**src/rtl/icache_nway_ctrl.sv**
```systemverilog
// N-way set-associative instruction cache controller with true-LRU replacement,
// a single-beat refill handshake to main memory, flush, and saturating hit/miss counters.
module icache_nway_ctrl #(
  parameter int WAYS  = 2,
  parameter int SETS  = 4,
  parameter int WORDS = 2,
  parameter int CNT_W = 20
) (
  input  logic                  CLK,
  input  logic                  RESET_N,
  input  logic [31:0]           PC,
  input  logic                  PC_VALID,
  input  logic                  FLUSH,
  output logic                  MM_REQ,
  output logic [31:0]           MM_ADDR,
  input  logic                  MM_VALID,
  input  logic [32*WORDS-1:0]   MM_DATA,
  output logic                  HIT_WRITE,
  output logic [31:0]           INST,
  output logic [CNT_W-1:0]      CNT_HIT,
  output logic [CNT_W-1:0]      CNT_MISS,
  output logic [1:0]            DBG_STATE
);

  localparam int OFF_W = $clog2(WORDS);
  localparam int IDX_W = $clog2(SETS);
  localparam int TAG_W = 30 - OFF_W - IDX_W;
  localparam int AGE_W = (WAYS > 1) ? $clog2(WAYS) : 1;

  localparam logic [1:0] ST_IDLE = 2'd0;
  localparam logic [1:0] ST_REQ  = 2'd1;
  localparam logic [1:0] ST_DONE = 2'd2;

  // Refill handshake: MM_REQ is held high from the miss edge until the first
  // cycle MM_VALID is sampled high in REQ; that edge consumes MM_DATA.
  // MM_VALID outside REQ carries no meaning and is ignored.

  logic [1:0]             state;
  logic [SETS-1:0]        valid_q [WAYS];
  logic [TAG_W-1:0]       tag_q   [WAYS][SETS];
  logic [31:0]            data_q  [WAYS][SETS][WORDS];
  logic [AGE_W-1:0]       age_q   [SETS][WAYS];
  logic [IDX_W-1:0]       miss_idx;
  logic [TAG_W-1:0]       miss_tag;
  logic                   replay;
  logic [31:0]            last_pc;

  logic [OFF_W-1:0]       pc_off;
  logic [IDX_W-1:0]       pc_idx;
  logic [TAG_W-1:0]       pc_tag;
  logic                   hit;
  logic [AGE_W-1:0]       hit_way;
  logic [AGE_W-1:0]       victim;
  logic                   victim_found;
  logic                   lookup_hit;
  logic                   refill_fire;
  logic                   lru_en;
  logic [IDX_W-1:0]       lru_idx;
  logic [AGE_W-1:0]       lru_way;
  logic [AGE_W-1:0]       acc_age;
  logic [AGE_W-1:0]       lru_next [WAYS];
  logic                   unused_pc_bits;

  assign pc_off         = PC[OFF_W+1:2];
  assign pc_idx         = PC[IDX_W+OFF_W+1:OFF_W+2];
  assign pc_tag         = PC[31:IDX_W+OFF_W+2];
  assign unused_pc_bits = ^PC[1:0];
  assign DBG_STATE      = state;

  always_comb begin
    hit     = 1'b0;
    hit_way = '0;
    for (int w = 0; w < WAYS; w++) begin
      if (valid_q[w][pc_idx] && (tag_q[w][pc_idx] == pc_tag)) begin
        hit     = 1'b1;
        hit_way = AGE_W'(w);
      end
    end
  end

  // Lowest invalid way first, otherwise the oldest way of the latched set.
  always_comb begin
    victim       = '0;
    victim_found = 1'b0;
    for (int w = 0; w < WAYS; w++) begin
      if (!victim_found && !valid_q[w][miss_idx]) begin
        victim       = AGE_W'(w);
        victim_found = 1'b1;
      end
    end
    if (!victim_found) begin
      for (int w = 0; w < WAYS; w++) begin
        if (age_q[miss_idx][w] == AGE_W'(WAYS - 1)) victim = AGE_W'(w);
      end
    end
  end

  assign lookup_hit  = (state == ST_IDLE) && !FLUSH && PC_VALID && hit;
  assign refill_fire = (state == ST_REQ) && MM_VALID;

  always_comb begin
    lru_en  = 1'b0;
    lru_idx = pc_idx;
    lru_way = hit_way;
    if (refill_fire) begin
      lru_en  = 1'b1;
      lru_idx = miss_idx;
      lru_way = victim;
    end else if (lookup_hit) begin
      lru_en = 1'b1;
    end
    acc_age = age_q[lru_idx][lru_way];
    for (int w = 0; w < WAYS; w++) begin
      lru_next[w] = age_q[lru_idx][w];
      if (AGE_W'(w) == lru_way) lru_next[w] = '0;
      else if (age_q[lru_idx][w] < acc_age) lru_next[w] = age_q[lru_idx][w] + 1'b1;
    end
  end

  // Hit data is returned in the same cycle as the lookup.
  always_comb begin
    HIT_WRITE = 1'b0;
    INST      = '0;
    if (!RESET_N) begin
      HIT_WRITE = 1'b1;
    end else if (state == ST_IDLE) begin
      if (FLUSH) begin
        HIT_WRITE = 1'b0;
      end else if (!PC_VALID) begin
        HIT_WRITE = 1'b1;
      end else if (hit) begin
        HIT_WRITE = 1'b1;
        INST      = data_q[hit_way][pc_idx][pc_off];
      end
    end
  end

  always_ff @(posedge CLK or negedge RESET_N) begin
    if (!RESET_N) begin
      state    <= ST_IDLE;
      MM_REQ   <= 1'b0;
      MM_ADDR  <= '0;
      miss_idx <= '0;
      miss_tag <= '0;
      CNT_HIT  <= '0;
      CNT_MISS <= '0;
      replay   <= 1'b0;
      last_pc  <= '0;
      for (int w = 0; w < WAYS; w++) valid_q[w] <= '0;
      for (int s = 0; s < SETS; s++)
        for (int w = 0; w < WAYS; w++) age_q[s][w] <= AGE_W'(w);
    end else begin
      if (FLUSH)
        for (int w = 0; w < WAYS; w++) valid_q[w] <= '0;
      if (lru_en)
        for (int w = 0; w < WAYS; w++) age_q[lru_idx][w] <= lru_next[w];
      case (state)
        ST_IDLE: begin
          if (!FLUSH && PC_VALID) begin
            if (hit) begin
              if ((PC != last_pc) && !replay && (CNT_HIT != '1)) CNT_HIT <= CNT_HIT + 1'b1;
              last_pc <= PC;
              replay  <= 1'b0;
            end else begin
              miss_idx <= pc_idx;
              miss_tag <= pc_tag;
              MM_ADDR  <= {PC[31:OFF_W+2], (OFF_W+2)'(0)};
              MM_REQ   <= 1'b1;
              if (CNT_MISS != '1) CNT_MISS <= CNT_MISS + 1'b1;
              state    <= ST_REQ;
            end
          end
        end
        ST_REQ: begin
          // Placed after the flush clear so a coincident refill stays valid.
          if (MM_VALID) begin
            valid_q[victim][miss_idx] <= 1'b1;
            MM_REQ <= 1'b0;
            replay <= 1'b1;
            state  <= ST_DONE;
          end
        end
        default: state <= ST_IDLE;
      endcase
    end
  end

  always_ff @(posedge CLK) begin
    if (refill_fire) begin
      tag_q[victim][miss_idx] <= miss_tag;
      for (int k = 0; k < WORDS; k++)
        data_q[victim][miss_idx][k] <= MM_DATA[32*(WORDS-k)-1 -: 32];
    end
  end

endmodule

```
**config.mk**
```make
export PLATFORM = asap7
export DESIGN_NAME = icache_nway_ctrl
export DESIGN_NICKNAME = d
export VERILOG_FILES = /design/src/rtl/icache_nway_ctrl.sv
export SDC_FILE = /design/constraint.sdc
export NUM_CORES = 1
export LEC_CHECK = 0
export BUFFER_PORTS_ARGS = -buffer_cell BUFx2_ASAP7_75t_R
export CAP_MARGIN = 20
export CORE_ASPECT_RATIO = 0.5
export CORE_MARGIN = 1
export CORE_UTILIZATION = 50
export CORNER = BC
export DETAILED_ROUTE_END_ITERATION = 8
export PLACE_DENSITY = 0.73
export SLEW_MARGIN = 10
export SYNTH_ARGS = -nofsm -noshare
export SYNTH_HDL_FRONTEND = slang
export SYNTH_SLANG_ARGS = --single-unit
```
**constraint.sdc**
```tcl
# times in ps, capacitances in fF
create_clock -name CLK -period 925 [get_ports CLK]
set_input_delay 185 -clock CLK [delete_from_list [all_inputs] [get_ports CLK]]
set_output_delay 185 -clock CLK [all_outputs]
set_load 1 [all_outputs]
```
==> results of run 1 <==
[metal layers]
| layer | GRT usage (%) | vias to the layer above | routed length [um] |
|---|---|---|---|
| M4 | 1.88 | 323 | 1080 |
| M5 | 2.51 | 8 | 459 |
| M6 | 0 | 2 | 4 |
| M1 | - | 14854 | - |
| M7 | 0 | - | 0 |
| M2 | 27.3 | 22165 | 5100 |
| M3 | 22.9 | 2121 | 6240 |
[worst max-delay path, stage by stage]
cell and delay (ps):
BUFx4 36, BUFx6f 37, OA211x2 53, NOR2x1 15, XNOR2x2 27, OR4x1 33, OR5x2 62, BUFx6f 33
OA21x2 42, AOI211x1 10, OR4x1 18, AO22x2 18, BUFx2 14
[synthesized netlist by cell type, drive strengths merged (73+ instances only)]
master	instances
AND2	73
AO21	601
AOI211	261
BUF	361
DFFASRHQN	121
DFFHQN	728
INV	175
NAND2	336
NOR2	568
OA21	526
OR4	89
XNOR2	82
[final timing paths]
kind	slack, ps	depth (start not counted)	endpoint
min in group asynchronous	114	1	CNT_HIT[13]$_DFFE_PN0P_
worst min register to register	39	1	age_q[3]$_DFFE_PN0P_
worst max-delay path	34	13	INST[8]
worst min-delay path	39	1	age_q[3]$_DFFE_PN0P_
max in group asynchronous	698	2	miss_tag[14]$_DFFE_PN0P_
worst max register to register	464	9	data_q[1][236]$_DFFE_PP_
[sequential cells by signal (all words and copies together), names as in the netlist]
name / flops
miss_tag: 26
valid_q: 8
MM_ADDR: 2
CNT_MISS: 20
DBG_STATE: 2
data_q: 512
age_q: 8
miss_idx: 1
tag_q: 216
last_pc: 32
CNT_HIT: 20
MM_REQ: 1
replay: 1
[report_power, final]
part	internal (uW)	switching (uW)	total [uW]
logic	1210	765	1970
registers	2500	483	2980
clock network	676	502	1180
[cell families (layout without fill, tap and decap cells)]
logic type,after synthesis,count (layout)
xor+xnor,91,91
buf+inv,536,502
compound gates,1590,1590
simple gates,1251,1251
other cells,2,124
flops,849,849
[through the flow]
stage | hold WS (ps) | util [%] | area, sq um | total power, uW
detailed placement | 37.5 | 50.9 | 605 | 4980
global route | 39.6 | 52.8 | 628 | 6300
floorplan | 36.2 | - | 604 | 4770
global placement | 37.4 | 50.9 | 605 | 4960
finish | 38.7 | 52.8 | 628 | 6130
CTS | 38.5 | 52.8 | 627 | 6130
[cell type report]
class                           count  area share (%)
Tap cell                          226            1.05
Inverter                          175            1.22
Sequential cell                   849            41.1
Clock buffer                       62            3.31
Clock inverter                     12           0.258
Timing Repair Buffer              253            3.38
Multi-Input combinational cell   2932            48.8
Tie cell                          124           0.864
==> results.md, run 1 <==
* Commonest non-fill, non-tap cell in the layout: DFFHQNx1
* Core footprint at 0.00119 sq mm
* CTS Buffer Depth at 3
* Cts-stage hold buffer count at 0
* Largest family of logic cells by synthesized area: compound AO/OA/AOI/OAI gates
* CTS resizes at 0
* Synth-to-layout area growth at 4.81%
* IO buf count at between 200 and 250
* Global route overflow at 0
* Adder-cell share of the synthesized area at 0%
* Vias in the first global route at 35,911
* Endpoints failing setup at 0
* Synth area leaders: DFFHQNx1 (35%), OA21x2 (9.0%), AO21x1 (8.8%)
* Diode count at 0
* Post-CTS Setup Inserts at 0
* Reg area at approximately 260 sq um
* Status: finished clean
* Arr. time, crit path at 706 ps
* CTS tree: done
* Sequential area share after synthesis at 43.1%
* Num rows at 90
* Asr flop ratio synth at 14.3%
* Peak VDD IR at 0.00281 V
* Area leader, netlist: DFFHQNx1
* Launch point of the worst path: PC[4]
* Synthesis warning total at 1
* WP data required at around 740 ps
* Fin crit period at approximately 890 ps
* Total Neg Setup Slack at 0 ps
* Wire length of the first global-routing pass at 19,700 um
* Horiz. Die Dim at a little over 50 um
* Post-synthesis xor/xnor area fraction at 2.44%
* Crit path setup slack, layout at around 34 ps
* Most frequent cells in the layout: DFFHQNx1 (728), AO21x1 (601), NOR2x1 (567)
* Share of post-route cells with drive strength above 1 at about a quarter
* Pwr/cell area at between 9000 and 10,000 mW/mm^2
* Period utilization at between 90% and 100%
* Total wire length at 12,900 um
* CP max FO at 87
* Setup slack after placement at 79.0 ps
* Via count at 39,473
* Largest net degree at the start of global routing at 129
* Compound-Gate Fraction of Synth Area at 29.7%
* Max_cap viols at 0
* Full die area at 0.00135 sq mm
* Setup crit start kind: primary input
* Clock skew at 10.0 ps
* Wire length per cell at around 2.8 um
* Drt first pass iters at 4
* Clk Latency, worst-skew pair at 72 ps
* Detailed Route Iter0 Violations at just over 700
* Total track usage at between 10% and 20%
* Achievable frequency at 1120 MHz
* Post-synthesis simple-gate area fraction at a little under a fifth
* Final std cells w/o fill at 4,633
* Crit Path Category: in2out
* Syn_area_per_cell at 0.139 sq um
* Worst Tran Pin Value at 298 ps
* Fin. Hold Viols at 0
* Worst hold path type: reg2reg
* Vias per inst at 8.52
* # DRC at 0
* Final net count at 4,477
* Slew margin rel. at 6.74%
* RSZ-0062 raised after global routing: false
* Post-Syn Area at 599 sq um
* Synth unique cells at between 40 and 50
* # H-tree levels at 2
* Die height at 26.5 um
* Top-level I/O count at 209
* Leakage at 0.360 uW
* Post-DP HPWL at 7890 um
* Crit end category: output pin
* Main synth FF type: DFFHQNx1
* Synth top area share at around 35%
* GPL Wtd Cong at 0.602
* Num CTS Buffers at 41
* Routed Antenna Nets at 0
* Hold_sp: age_q[3]$_DFFE_PN0P_
* Placed cells at 4,557
* Initial core utilization at 50.4%
* Clk root buf: BUFx16f
* Clock slew at reported path FFs at 19 ps
* Crit Reg-Reg Startpoint: MM_ADDR[4]$_DFFE_PN0P_
* CTS Sinks at 849
* Mapped Cells at 4,319
* Synth Register Bits at 849
* Slew Viols, Final at 0
* Filler cell count at 5,716
* Multi-input logic area at 306 sq um
(Power assumes the default switching activity.)
==> inputs of run 2 (changes only) <==
==> constraint.sdc (replaced) <==
# times in ps, capacitances in fF
create_clock -name CLK -period 851 [get_ports CLK]
set_input_delay 85.1 -clock CLK [delete_from_list [all_inputs] [get_ports CLK]]
set_output_delay 85.1 -clock CLK [all_outputs]
set_load 1 [all_outputs]
==> run 2 against run 1 <==
Against the previous run: the run now ends with slew limit, setup timing unresolved; critical path depth stayed put; register-to-register slack worse by 92 ps; first-iteration DRC count up 37%; worst hold slack got worse by 14 ps; critical path type unchanged.
==> results.md, run 2 (synthesized netlist as in run 1, its figures left out) <==
* Status: finished, violations left
* Failing checks: slew limit, setup timing
* IO buf count at just over 200
* Endpoints failing setup at 12
* Wire length of the first global-routing pass at 19,800 um
* Global route overflow at 0
* Achievable frequency at 1160 MHz
* Total power at 6620 uW
* Total Neg Setup Slack at -107 ps
* Register with the most flip-flops: data_q
* Leakage at 0.356 uW
* Crit end category: output pin
* Setup slack after placement at roughly 140 ps
* Core footprint at 0.00119 sq mm
* Worst hold path type: in2async
* Total track usage at 11.2%
* Most frequent cells in the layout: DFFHQNx1 (728), AO21x1 (601), NOR2x1 (567)
* Worst Tran Pin Value at 571 ps
* GPL Wtd Cong at 0.584
* Internal at 4730 uW
* Cts-stage hold buffer count at 0
* Switching power at 1890 uW
* Commonest non-fill, non-tap cell in the layout: DFFHQNx1
* Wire length per cell at 2.79 um
* Clock Power Share at 18.7%
* # H-tree levels at 2
* CTS Sinks at 849
* Fin crit period at 865 ps
* Vias in the first global route at ~36,000
* Detailed Route Iter0 Violations at 970
* Num rows at 90
* Crit-path leading delay family: compound AO/OA/AOI/OAI gates
* Arr. time, crit path at around 800 ps
* Clk Latency, worst-skew pair at 72 ps
* Num CTS Buffers at 40
* M4 wire len at 1070 um
* Full die area at 0.00135 sq mm
* Top-level I/O count at about 210
* Die height at 26.5 um
* Slew margin rel. at -78.5%
* CTS Buffer Depth at 3
* Seq pwr share at 48.9%
* Drt first pass iters at 5
* Clk root buf: BUFx16f
* CP max FO at 140
* Via count at roughly 40,000
* FF-to-FF path depth at 9
* WP buf/inv at 4
* Crit Path Category: in2out
* Reg2Reg Capture Point: data_q[1][176]$_DFFE_PP_
* CP most frequent cell: OR4x1
* Fin. Hold Viols at 0
* CP endpoint: INST[0]
* Routed Antenna Nets at 0
* Period utilization at 102%
* Max_cap viols at 0
* Final net count at 4,469
* CTS resizes at 0
* Total wire length at 12,900 um
* WP data required at 766 ps
* Crit Reg-Reg Startpoint: MM_ADDR[4]$_DFFE_PN0P_
* Largest register FFs at 512
* Share of post-route cells with drive strength above 1 at 26.4%
* # DRC at 0
* Clock skew at 10.2 ps
* Final Cell Area at 625 sq um
* Sw Ratio at 28.5%
* Post-DP HPWL at 7860 um
* Slowest CP cell: INVx2
* Vias per inst at 8.58
* Pwr/cell area at 10,600 mW/mm^2
* Biggest registers after layout: data_q x512, tag_q x216, last_pc x32
* Launch point of the worst path: PC[4]
* Critical path depth in cells at 13
* M2 WL at between 5000 and 6000 um
* Peak VDD IR at 0.00483 V
* Crit path setup slack, layout at -13.8 ps
* Max stage delay on crit path at 88 ps
* RSZ-0062 raised after global routing: false
* Reg2reg setup slack at between 300 and 400 ps
* M3 Routed Length at 6300 um
* Slew Viols, Final at 98
* Largest net degree at the start of global routing at approximately 140
* Post-CTS Setup Inserts at 0
* Diode count at 0
* Setup crit start kind: primary input
* Horiz. Die Dim at between 50 and 60 um
* Critical path cell sequence: BUFx4 > INVx2 > OA211x2 > AO21x1 > OR5x1 > OR4x1 > OR3x4 > BUFx6f > OA21x2 > AOI211x1 > OR4x1 > AO22x1 > BUFx2
* CTS tree: done
* Placed instance area at 604 sq um
* Synth-to-layout area growth at 4.39%
* Combinational share of power at approximately 32%
* Clock slew at reported path FFs at 16 ps
* Initial core utilization at 50.4%
[run 2: cell types whose count changed in the layout (fill, tap and decap cells not counted), moves of 2 or more]
cell,before,now
INVx6,3,1
BUFx4f,4,8
INVx3,3,7
INVx5,4,2
BUFx2,211,209
BUFx24,39,37
BUFx6f,23,19
BUFx12,7,4
[run 2: worst min path at each step]
stage | start | endpoint | slack [ps] | cells past startpoint
2_1_floorplan | age_q[5]$_DFFE_PN0P_ | age_q[5]$_DFFE_PN0P_ | 36 | 1
4_1_cts | FLUSH | valid_q[2]$_DFF_PN0_ | 19 | 2
3_3_place_gp | age_q[3]$_DFFE_PN0P_ | age_q[3]$_DFFE_PN0P_ | 38 | 1
6_report | RESET_N | age_q[3]$_DFFE_PN0P_ | 25 | 1
5_1_grt | FLUSH | valid_q[6]$_DFF_PN0_ | 22 | 2
3_5_place_dp | age_q[7]$_DFFE_PN0P_ | age_q[7]$_DFFE_PN0P_ | 38 | 1
[run 2: final cells by class]
| class | count | area (sq um) |
|---|---|---|
| fillers | 5594 | 564 |
| multi-input cells | 2932 | 306 |
| flip-flops and latches | 849 | 258 |
| clock buffers | 60 | 20.1 |
| repair buffers | 246 | 19.7 |
| inverters | 175 | 7.67 |
| well taps | 226 | 6.59 |
| tie cells | 124 | 5.42 |
| clock inverters | 12 | 1.30 |
[run 2: routing by layer]
metal,track usage [%],vias up,part of all wire (%)
M1,-,14837,-
M2,26.9,22287,39
M3,23.4,2202,49
M4,1.78,322,8.3
M5,2.43,4,3.5
M6,0,2,0
M7,0,-,0.0077
[run 2: power by group through the flow]
stage | registers (uW) | logic, uW | clock network (uW)
6_report | 3240 | 2140 | 1240
5_1_grt | 3270 | 2240 | 1280
4_1_cts | 3240 | 2140 | 1240
3_5_place_dp | 3290 | 2130 | 0
3_3_place_gp | 3280 | 2100 | 0
2_1_floorplan | 3240 | 1940 | 0
[run 2: stage by stage]
stage                     std cells  utilization, %  hold WS, ps
after floorplan                4441               -         36.2
after global placement         4552            50.8         37.6
after detailed placement       4552            50.8         38.2
after CTS                      4624            52.6         19.5
after global routing           4624            52.6         22.2
final                          4624            52.6         24.7
